<file path="src/rtl/set_job_dispatcher.sv">
// Job dispatcher for the SET circle-counting engine.
// Buffers host jobs in a small FIFO, issues them to the engine one at a time,
// and returns each job's candidate count (or a timeout error) with its tag.
//
// Handshakes: a transfer happens on a rising clk edge where valid and ready
// are both 1. The producer holds valid and its payload stable until that edge.
// in_ready depends only on the registered FIFO count. out_valid is registered
// and does not depend on out_ready.
module set_job_dispatcher #(
  parameter int DEPTH   = 4,
  parameter int TAG_W   = 4,
  parameter int TIMEOUT = 1024
) (
  input  logic                     clk,
  input  logic                     rst,
  input  logic                     in_valid,
  output logic                     in_ready,
  input  logic [23:0]              in_central,
  input  logic [11:0]              in_radius,
  input  logic [1:0]               in_mode,
  input  logic [TAG_W-1:0]         in_tag,
  output logic                     set_en,
  output logic [23:0]              set_central,
  output logic [11:0]              set_radius,
  output logic [1:0]               set_mode,
  input  logic                     set_busy,
  input  logic                     set_valid,
  input  logic [7:0]               set_candidate,
  output logic                     out_valid,
  input  logic                     out_ready,
  output logic [TAG_W-1:0]         out_tag,
  output logic [7:0]               out_candidate,
  output logic                     out_err,
  output logic [$clog2(DEPTH):0]   fifo_count,
  output logic [1:0]               dbg_state
);

  localparam int AW  = $clog2(DEPTH);
  localparam int WDW = $clog2(TIMEOUT + 1);
  localparam logic [WDW-1:0] WD_LAST = WDW'(TIMEOUT - 1);
  localparam logic [AW:0]    FULL    = (AW + 1)'(DEPTH);

  typedef enum logic [1:0] {
    S_IDLE  = 2'd0,
    S_ISSUE = 2'd1,
    S_WAIT  = 2'd2,
    S_DONE  = 2'd3
  } state_t;

  state_t state;

  // Job storage, one array per field
  logic [23:0]      central_mem [DEPTH];
  logic [11:0]      radius_mem  [DEPTH];
  logic [1:0]       mode_mem    [DEPTH];
  logic [TAG_W-1:0] tag_mem     [DEPTH];

  logic [AW-1:0]    wr_ptr;
  logic [AW-1:0]    rd_ptr;
  logic [AW:0]      count;
  logic [WDW-1:0]   watchdog;
  logic [TAG_W-1:0] job_tag;
  logic             push;
  logic             pop;

  // Ready comes from the registered count only, so a same-cycle pop never
  // opens a full FIFO.
  assign in_ready   = (count != FULL);
  assign push       = in_valid && in_ready;
  assign pop        = (state == S_IDLE) && (count != '0) && !set_busy;
  assign fifo_count = count;
  assign dbg_state  = state;

  // Write the incoming job into the tail slot
  always_ff @(posedge clk) begin
    if (push) begin
      central_mem[wr_ptr] <= in_central;
      radius_mem[wr_ptr]  <= in_radius;
      mode_mem[wr_ptr]    <= in_mode;
      tag_mem[wr_ptr]     <= in_tag;
    end
  end

  // FIFO pointers and occupancy; pointers wrap naturally at DEPTH
  always_ff @(posedge clk or negedge rst) begin
    if (!rst) begin
      wr_ptr <= '0;
      rd_ptr <= '0;
      count  <= '0;
    end else begin
      if (push) wr_ptr <= wr_ptr + 1'b1;
      if (pop)  rd_ptr <= rd_ptr + 1'b1;
      case ({push, pop})
        2'b10:   count <= count + 1'b1;
        2'b01:   count <= count - 1'b1;
        default: count <= count;
      endcase
    end
  end

  // Issue/wait/return sequencer with registered engine and host outputs.
  // Operands are loaded only when a job leaves the FIFO, so they stay put
  // while the engine re-reads them.
  always_ff @(posedge clk or negedge rst) begin
    if (!rst) begin
      state         <= S_IDLE;
      watchdog      <= '0;
      set_en        <= 1'b0;
      set_central   <= '0;
      set_radius    <= '0;
      set_mode      <= '0;
      job_tag       <= '0;
      out_valid     <= 1'b0;
      out_tag       <= '0;
      out_candidate <= '0;
      out_err       <= 1'b0;
    end else begin
      case (state)
        S_IDLE: begin
          set_en <= 1'b0;
          if (pop) begin
            set_central <= central_mem[rd_ptr];
            set_radius  <= radius_mem[rd_ptr];
            set_mode    <= mode_mem[rd_ptr];
            job_tag     <= tag_mem[rd_ptr];
            set_en      <= 1'b1;
            state       <= S_ISSUE;
          end
        end
        S_ISSUE: begin
          set_en   <= 1'b0;
          watchdog <= '0;
          state    <= S_WAIT;
        end
        S_WAIT: begin
          set_en <= 1'b0;
          if (set_valid) begin
            out_candidate <= set_candidate;
            out_err       <= 1'b0;
            out_valid     <= 1'b1;
            out_tag       <= job_tag;
            state         <= S_DONE;
          end else if (watchdog == WD_LAST) begin
            out_candidate <= '0;
            out_err       <= 1'b1;
            out_valid     <= 1'b1;
            out_tag       <= job_tag;
            state         <= S_DONE;
          end else begin
            watchdog <= watchdog + 1'b1;
          end
        end
        S_DONE: begin
          set_en <= 1'b0;
          if (out_ready) begin
            out_valid <= 1'b0;
            state     <= S_IDLE;
          end
        end
        default: begin
          state <= S_IDLE;
        end
      endcase
    end
  end

endmodule
</file>
<file path="config.mk">
export PLATFORM = ihp-sg13g2
export DESIGN_NAME = set_job_dispatcher
export DESIGN_NICKNAME = d
export VERILOG_FILES = /design/src/rtl/set_job_dispatcher.sv
export SDC_FILE = /design/constraint.sdc
export NUM_CORES = 1
export LEC_CHECK = 0
export BUFFER_PORTS_ARGS = -buffer_cell sg13g2_buf_2
export CORE_MARGIN = 20
export CORE_UTILIZATION = 50
export CTS_CLUSTER_DIAMETER = 150
export DETAILED_ROUTE_END_ITERATION = 10
export PLACE_DENSITY = 0.78
export SYNTH_ARGS = -nofsm -noshare
export SYNTH_HDL_FRONTEND = slang
export SYNTH_SLANG_ARGS = --single-unit
</file>
<file path="constraint.sdc">
create_clock -name clk -period 1.2 [get_ports clk]
set_input_delay 0.18 -clock clk [delete_from_list [all_inputs] [get_ports clk]]
set_output_delay 0.18 -clock clk [all_outputs]
set_load 0.05 [all_outputs]
</file>
==> impl_metrics.env, run 1 <==
export IMPL_fin_crit_sh_pct=94.9
export IMPL_synth_compound_area_share_pct=2.12
export IMPL_cts_clk_slew_worst_paths_ns=0.02
export IMPL_power_per_cell_area_mw_per_mm2=1430
export IMPL_ys_warn_count=1
export IMPL_synth_area_mm2=0.0194
export IMPL_clock_latency_ns=0.29
export IMPL_drv_fanout=0
export IMPL_synthXorXnorAreaFrac_pct=0.300
export IMPL_path_class="flop to flop"
export IMPL_areaGrowthSynthToFinish_pct=24.3
export IMPL_wl_metal3_mm=14.6
export IMPL_fp_dieH_um=237
export IMPL_fmax_ghz=0.878
export IMPL_grt_max_degree=9
export IMPL_cts_tree="built"
export IMPL_antenna_found_initial=0
export IMPL_r2r_start="fifo_count[0]"
export IMPL_die_area_mm2=0.0561
export IMPL_tapCellCount=0
export IMPL_synth_simple_area_share_pct=3.45
export IMPL_rows=51
export IMPL_muxShareOfSynthArea_pct=28.7
export IMPL_fin_skew_ns=0.00666
export IMPL_cts_max_path_buffers=3
export IMPL_worst_pin_slew_ns=0.299
export IMPL_worst_slack_ns=0.0611
export IMPL_synth_top_flop_cell="dfrbpq_1"
export IMPL_wl_metal4_um=243
export IMPL_cp_required_ns=1.37
export IMPL_reg2reg_slack_ns=0.06
export IMPL_startpoint_type="flop"
export IMPL_hold_violations=0
export IMPL_die_w_um=237
export IMPL_fp_coreArea_mm2=0.0378
export IMPL_fin_nets=1114
export IMPL_r2r_end="central_mem[1][22]"
export IMPL_gp_congestion=0.500
export IMPL_setup_viol=0
export IMPL_whs_ns=0.106
export IMPL_report_final_slew_viol_count=0
export IMPL_place_hpwl_mm=23.9
export IMPL_min_path_type="input port to flop"
export IMPL_syn_avg_cell_area_um2=28.5
export IMPL_io_pins=115
export IMPL_min_period_ns=1.14
export IMPL_drt_metal2_wl_mm=17.2
export IMPL_diodes=0
export IMPL_numClockSinks=245
export IMPL_numPortBuffers=114
export IMPL_drtPass1Iterations=4
export IMPL_seq_area_frac_synth_pct=62.0
export IMPL_crit_fanout=6
export IMPL_peakVddDrop_v=0.0194
export IMPL_drive_above_1_share_pct=21.8
export IMPL_end_kind="flop"
export IMPL_grt_pass1_wl_mm=49.1
export IMPL_drt_iter0_drc=223
export IMPL_ys_seq_elements=245
export IMPL_grt_usage_pct=7.59
export IMPL_wl_mm=32.0
export IMPL_final_cell_mix="239 x dfrbpq_1, 215 x mux2_1, 168 x tiehi"
export IMPL_final_common_cell="dfrbpq_1"
export IMPL_place_worst_setup_slack_ns=-0.0290
export IMPL_cp_startpoint="fifo_count[0]"
export IMPL_cts_root_buf="buf_8"
export IMPL_crit_arrival_ns=1.31
export IMPL_drtAntennaViolNets=0
export IMPL_drc=0
export IMPL_synth_cells=679
export IMPL_overflow=0
export IMPL_ys_types=33
export IMPL_initial_core_util_pct=51.2
export IMPL_status="finished clean"
export IMPL_htreeDepth=3
export IMPL_routedWlPerCell_um=30.2
export IMPL_slew_headroom_pct=88.1
export IMPL_p_leak_uw=1.06
export IMPL_first_global_vias=6904
export IMPL_vias=6127
export IMPL_cts_buffers=40
export IMPL_ff2ff_path_depth=7
export IMPL_hp_start="in_tag[2]"
export IMPL_endpoint="central_mem[1][22]"
export IMPL_cap_violations=0
export IMPL_vias_per_cell=5.79
export IMPL_top_layer="Metal4"
export IMPL_synth_comb_area_leader="multiplexers"
==> area by class of cell <==
type	count	area [um2]
Fill cell	1691	13800
Sequential cell	245	12000
Multi-Input combinational cell	370	6720
Timing Repair Buffer	220	2360
Clock buffer	42	1690
Tie cell	168	1220
Inverter	13	70.8
==> routing by layer <==
metal,track usage (%),up-vias
Metal4,0,0
Metal1,-,3326
Metal3,12.7,57
Metal5,0,-
Metal2,18.2,2744
==> logic make-up (layout without fill, tap and decap cells) <==
family          count (synthesis)  count (layout)
simple gates                   69              69
mux                           260             260
xor+xnor                        4               4
other cells                     1             168
flops                         245             245
buf+inv                        63             275
compound gates                 37              37
==> stage by stage <==
step           instances  area [um2]  total power (uW)  setup TNS (ns)  utilization [%]
6_report            1058       24100             34500               0             63.6
5_1_grt             1058       24100             35800         -0.0752             63.6
4_1_cts             1050       23900             34600               0             63.2
3_5_place_dp        1007       22200             27800          -0.134             58.8
3_3_place_gp        1007       22200             27500               0             58.8
2_1_floorplan        846       20600             25000               0                -
==> how the worst min path moves through the flow <==
| stage | to | slack, ns | cells past startpoint |
|---|---|---|---|
| floorplan | watchdog[10] | 0.27 | 1 |
| global placement | watchdog[10] | 0.28 | 1 |
| detailed placement | out_err | 0.28 | 2 |
| CTS | central_mem[0][13] | 0.08 | 2 |
| global route | central_mem[0][0] | 0.08 | 2 |
| finish | tag_mem[2][2] | 0.11 | 2 |
==> cells in the mapped netlist (2+ instances only) <==
library cell  number  area [um2]
a21o_1             9         114
a221oi_1           7         102
nor3_1             8        72.6
buf_2             13         118
nor2b_1            4        36.3
nand3_1            6        54.4
nand2_1           12        87.1
nand4_1            5        54.4
buf_1             16         116
buf_8              2        47.2
mux2_2             3        59.9
nor4_2             2        43.5
and2_1            10        90.7
nand2b_1           4        36.3
nor4_1             3        32.7
o21ai_1            6        54.4
and4_1             4        58.1
mux2_1           215        3900
mux4_1            42        1600
a22oi_1            2        21.7
xnor2_1            3        43.5
inv_1             13        70.8
a21oi_1           13         118
nor2_1             7        50.8
dfrbpq_1         245       12000
buf_4             18         261
==> power by group <==
part	total [uW]	internal (uW)	switching (uW)
Combinational	9850	5530	4310
Clock	6790	4480	2310
Sequential	17800	16500	1380
==> state kept, by name, summed over array words and instances (netlist names), 3 cells and up <==
| register | flops |
|---|---|
| out_candidate | 8 |
| job_tag | 4 |
| watchdog | 11 |
| fifo_count | 3 |
| central_mem | 96 |
| tag_mem | 16 |
| radius_mem | 48 |
| set_central | 24 |
| set_radius | 12 |
| mode_mem | 8 |
| out_tag | 4 |
==> critical path, cell delays in order (launching register included) <==
cell and delay [ns]:
dfrbpq_2 0.19, nor2_2 0.05, a21o_1 0.12, buf_1 0.08, nor3_2 0.12, buf_4 0.17
buf_2 0.13, mux2_1 0.17
==> repair_timing <==
action	4_1_cts	5_1_grt
hold buffers	0	0
setup endpoints to repair	9	60
pin swaps	4	7
setup buffers	1	9
resized for setup	0	12
Note: power is estimated with default switching activity, not from simulation.
==> run 2, diff against run 1 <==
RECOVER_POWER = 50   (was unset)
==> impl_metrics.env, run 2 (synthesized netlist as in run 1, its figures left out) <==
export IMPL_clock_latency_ns=0.29
export IMPL_fp_coreArea_mm2=0.0378
export IMPL_p_leak_uw=1.06
export IMPL_cap_violations=0
export IMPL_p_sw_uw=7990
export IMPL_place_hpwl_mm=23.9
export IMPL_grt_pass1_wl_mm=49.1
export IMPL_drv_fanout=0
export IMPL_cts_tree="built"
export IMPL_drt_iter0_drc=209
export IMPL_fmax_ghz=0.875
export IMPL_reg2reg_slack_ns=0.06
export IMPL_cts_root_buf="buf_8"
export IMPL_fin_nets=1114
export IMPL_largest_reg_flops=96
export IMPL_power_uw=34300
export IMPL_grt_usage_pct=7.59
export IMPL_cts_buffers=40
export IMPL_cp_startpoint="fifo_count[0]"
export IMPL_status="finished clean"
export IMPL_report_final_slew_viol_count=0
export IMPL_vias_per_cell=5.75
export IMPL_crit_arrival_ns=1.31
export IMPL_cts_max_path_buffers=3
export IMPL_critPathBufInv=3
export IMPL_io_pins=115
export IMPL_routedWlPerCell_um=30.2
export IMPL_worst_pin_slew_ns=0.294
export IMPL_vias=6088
export IMPL_ff2ff_path_depth=7
export IMPL_final_cell_mix="240 x dfrbpq_1, 215 x mux2_1, 168 x tiehi"
export IMPL_crit_chain="nor2_2 -> a21o_1 -> buf_1 -> nor3_2 -> buf_4 -> buf_2 -> mux2_1"
export IMPL_tns_ns=0
export IMPL_die_w_um=237
export IMPL_diodes=0
export IMPL_drc=0
export IMPL_min_period_ns=1.14
export IMPL_fin_skew_ns=0.00621
export IMPL_post_route_util_pct=63.2
export IMPL_max_stage_delay_ns=0.19
export IMPL_gp_congestion=0.500
export IMPL_wl_mm=31.9
export IMPL_hold_violations=0
export IMPL_power_internal_uw=26300
export IMPL_place_detailed_instances=1007
export IMPL_startpoint_type="flop"
export IMPL_wl_metal4_um=216
export IMPL_end_kind="flop"
export IMPL_critPathTopFamily="buffers and inverters"
export IMPL_drtPass1Iterations=4
export IMPL_fin_cells=1058
export IMPL_fin_crit_sh_pct=95.3
export IMPL_peakVddDrop_v=0.0194
export IMPL_top_layer="Metal4"
export IMPL_fp_dieH_um=237
export IMPL_path_depth=7
export IMPL_slew_headroom_pct=88.3
export IMPL_die_area_mm2=0.0561
export IMPL_drive_above_1_share_pct=15.6
export IMPL_overflow=0
export IMPL_final_common_cell="dfrbpq_1"
export IMPL_initial_core_util_pct=51.2
export IMPL_htreeDepth=3
export IMPL_path_class="flop to flop"
export IMPL_endpoint="central_mem[1][22]"
export IMPL_clock_power_share_pct=19.8
export IMPL_slowest_stage="dfrbpq_2"
export IMPL_largest_register="central_mem"
export IMPL_first_global_vias=6904
export IMPL_numPortBuffers=114
export IMPL_switching_share_pct=23.3
export IMPL_crit_fanout=6
export IMPL_worst_slack_ns=0.0568
export IMPL_wl_metal3_mm=14.5
export IMPL_min_path_type="input port to flop"
export IMPL_top_regs="central_mem x96, radius_mem x48, set_central x24"
export IMPL_rows=51
export IMPL_tapCellCount=0
export IMPL_grt_max_degree=9
export IMPL_r2r_end="central_mem[1][22]"
export IMPL_combPwrFrac_pct=28.2
export IMPL_numClockSinks=245
export IMPL_power_per_cell_area_mw_per_mm2=1430
export IMPL_drtAntennaViolNets=0
export IMPL_place_worst_setup_slack_ns=-0.0290
export IMPL_antenna_found_initial=0
export IMPL_r2r_start="fifo_count[0]"
export IMPL_seq_power_share_pct=52.0
export IMPL_cp_required_ns=1.37
export IMPL_areaGrowthSynthToFinish_pct=23.5
export IMPL_drt_metal2_wl_mm=17.2
export IMPL_cts_clk_slew_worst_paths_ns=0.02
export IMPL_setup_viol=0
-- run 2: changes by cell type in the layout (fill, tap and decap cells not counted) --
cell      before  now
dfrbpq_1     239  240
dfrbpq_2       6    5
buf_2        130   69
buf_4         17   14
buf_1         48  113
buf_8         35   34
-- run 2: layout make-up --
| cell class | count | area [um2] |
|---|---|---|
| Clock buffer | 42 | 1690 |
| Fill cell | 1716 | 13900 |
| Inverter | 13 | 70.8 |
| Multi-Input combinational cell | 370 | 6720 |
| Sequential cell | 245 | 12000 |
| Tie cell | 168 | 1220 |
| Timing Repair Buffer | 220 | 2220 |
-- run 2: worst min path at each step --
stage	from	end	slack (ns)	cells past startpoint
3_3_place_gp	watchdog[10]	watchdog[10]	0.28	1
4_1_cts	in_central[13]	central_mem[0][13]	0.08	2
6_report	in_tag[2]	tag_mem[2][2]	0.11	2
5_1_grt	in_central[0]	central_mem[0][0]	0.08	2
3_5_place_dp	out_err	out_err	0.28	2
2_1_floorplan	watchdog[10]	watchdog[10]	0.27	1
-- run 2: routing by layer --
layer	GRT usage (%)	vias up
Metal1	-	3327
Metal2	18.2	2707
Metal3	12.7	54
Metal4	0	0
Metal5	0	-
-- run 2: worst register-to-register path, stage delays in order (launching register included) --
cell,delay (ns)
dfrbpq_2,0.19
nor2_2,0.05
a21o_1,0.12
buf_1,0.08
nor3_2,0.12
buf_4,0.17
buf_2,0.13
mux2_1,0.17
-- run 2: per-stage QoR --
| step | hold WS [ns] | instance area, um2 |
|---|---|---|
| finish | 0.107 | 23900 |
| global route | 0.0752 | 23900 |
| CTS | 0.0782 | 23900 |
| detailed placement | 0.277 | 22200 |
| global placement | 0.279 | 22200 |
| floorplan | 0.266 | 20600 |
-- run 2: repair_timing --
item,in CTS,in global routing
pin swaps,4,7
hold buffers,0,0
resized for setup,0,12
setup buffers,1,9
endpoints found under the setup margin,9,60
-- run 2: power groups by stage --
stage	Sequential, uW	Clock, uW	Combinational (uW)
after global placement	17800	0	9650
after floorplan	18900	0	6100
final	17800	6790	9650
after global routing	18200	7150	10300
after detailed placement	18000	0	9800
after CTS	17900	6870	9870
==> run 3, diff against run 2 <==
==> constraint.sdc (replaced) <==
create_clock -name clk -period 1.2 [get_ports clk]
set_input_delay 0.3 -clock clk [delete_from_list [all_inputs] [get_ports clk]]
set_output_delay 0.3 -clock clk [all_outputs]
set_load 0.05 [all_outputs]
==> impl_metrics.env, run 3 (synthesized netlist as in run 1, its figures left out) <==
export IMPL_status="finished clean"
export IMPL_path_class="flop to flop"
export IMPL_max_stage_delay_ns=0.22
export IMPL_fin_area_mm2=0.0240
export IMPL_peakVddDrop_v=0.0260
export IMPL_areaGrowthSynthToFinish_pct=23.7
export IMPL_fin_crit_sh_pct=94.8
export IMPL_place_worst_setup_slack_ns=-0.110
export IMPL_rsz0062_at_grt="false"
export IMPL_whs_path_depth=2
export IMPL_fp_coreArea_mm2=0.0378
export IMPL_die_area_mm2=0.0561
export IMPL_largest_reg_flops=96
export IMPL_initial_core_util_pct=51.2
export IMPL_vias_per_cell=5.81
export IMPL_whs_ns=0.227
export IMPL_drv_fanout=0
export IMPL_gp_congestion=0.499
export IMPL_die_w_um=237
export IMPL_dpl_cell_area_mm2=0.0225
export IMPL_report_final_slew_viol_count=0
export IMPL_final_common_cell="dfrbpq_1"
export IMPL_largest_register="central_mem"
export IMPL_crit_fanout=6
export IMPL_hp_start="in_central[18]"
export IMPL_cts_clk_slew_worst_paths_ns=0.03
export IMPL_cts_max_path_buffers=3
export IMPL_end_kind="flop"
export IMPL_drt_iter0_drc=210
export IMPL_io_pins=115
export IMPL_p_leak_uw=1.06
export IMPL_top_regs="central_mem x96, radius_mem x48, set_central x24"
export IMPL_htreeDepth=3
export IMPL_drtPass1Iterations=4
export IMPL_grt_max_degree=9
export IMPL_cp_startpoint="watchdog[5]"
export IMPL_wl_mm=32.1
export IMPL_grt_pass1_wl_mm=49.3
export IMPL_crit_arrival_ns=1.31
export IMPL_cts_tree="built"
export IMPL_routedWlPerCell_um=30.3
export IMPL_power_per_cell_area_mw_per_mm2=1430
export IMPL_cts_buffers=40
export IMPL_first_global_vias=6894
export IMPL_tapCellCount=0
export IMPL_vias=6150
export IMPL_setup_viol=0
export IMPL_antenna_found_initial=0
export IMPL_slowest_stage="dfrbpq_1"
export IMPL_cts_root_buf="buf_8"
export IMPL_hold_violations=0
export IMPL_fin_nets=1115
export IMPL_cap_violations=0
export IMPL_drc=0
export IMPL_numPortBuffers=114
export IMPL_startpoint_type="flop"
export IMPL_diodes=0
export IMPL_rows=51
export IMPL_tns_ns=0
export IMPL_crit_chain="nand3_1 -> buf_1 -> nor4_2 -> buf_2 -> nand4_1 -> and3_1"
export IMPL_fp_dieH_um=237
export IMPL_overflow=0
export IMPL_fin_skew_ns=0.00445
export IMPL_min_path_type="input port to flop"
export IMPL_slew_headroom_pct=85.3
export IMPL_numClockSinks=245
export IMPL_ff2ff_path_depth=6
export IMPL_grt_usage_pct=7.62
export IMPL_cp_required_ns=1.37
export IMPL_fmax_ghz=0.879
export IMPL_clock_latency_ns=0.29
export IMPL_final_cell_mix="241 x dfrbpq_1, 215 x mux2_1, 168 x tiehi"
export IMPL_drive_above_1_share_pct=15.6
export IMPL_drtAntennaViolNets=0
export IMPL_worst_slack_ns=0.0619
export IMPL_worst_pin_slew_ns=0.369
export IMPL_r2r_start="watchdog[5]"
export IMPL_min_period_ns=1.14
export IMPL_place_hpwl_mm=24.1
## run 3: cell types whose count changed in the layout (fill, tap and decap cells not counted)
cell	previous run	this run
buf_2	69	73
buf_1	113	110
buf_8	34	31
buf_16	32	34
nor3_1	6	8
nor3_2	3	1
and4_1	3	4
and4_2	1	0
buf_4	14	15
dfrbpq_1	240	241
dfrbpq_2	5	4
## run 3: routing by layer
metal | track usage (%) | wire length, um
Metal2 | 18.1 | 17200
Metal4 | 0 | 333
Metal3 | 12.9 | 14600
Metal5 | 0 | 0
## run 3: worst max-delay path, delay by kind of cell, from the launching register on
family	cells	cell delay, ns
AND/OR/NAND/NOR	4	0.55
buffers and inverters	2	0.25
flip-flops	1	0.22
## run 3: through the flow
step,power [uW],instances,util [%]
2_1_floorplan,25000,846,-
3_3_place_gp,27700,1015,59.4
3_5_place_dp,28000,1016,59.4
4_1_cts,34900,1058,63.9
5_1_grt,35700,1059,63.3
6_report,34400,1059,63.3
## run 3: report_power, final
group          switching (uW)  total [uW]  internal, uW
combinational            4350        9720          5370
sequential               1350       17800         16500
clock                    2340        6820          4480
## run 3: area by class of cell
type / count / area (um2)
Fill cell: 1732 / 13900
Timing Repair Buffer: 221 / 2260
Clock buffer: 42 / 1690
Tie cell: 168 / 1220
Inverter: 13 / 70.8
Multi-Input combinational cell: 370 / 6700
Sequential cell: 245 / 12000
## run 3: path summary, 6_finish.rpt
| check | slack, ns | endpoint |
|---|---|---|
| min in group asynchronous | 0.51 | set_central[13] |
| max in group asynchronous | 0.17 | set_en |
| max | 0.06 | watchdog[10] |
| max reg2reg | 0.06 | watchdog[10] |
| min | 0.23 | central_mem[0][18] |
| min reg2reg | 0.28 | out_err |
## run 3: what timing repair did
action / in CTS / in global routing
endpoints found under the hold margin: 0 / 0
hold buffers: 0 / 0
setup endpoints to repair: 0 / 22
setup buffers: 0 / 1
resized for setup: 0 / 4
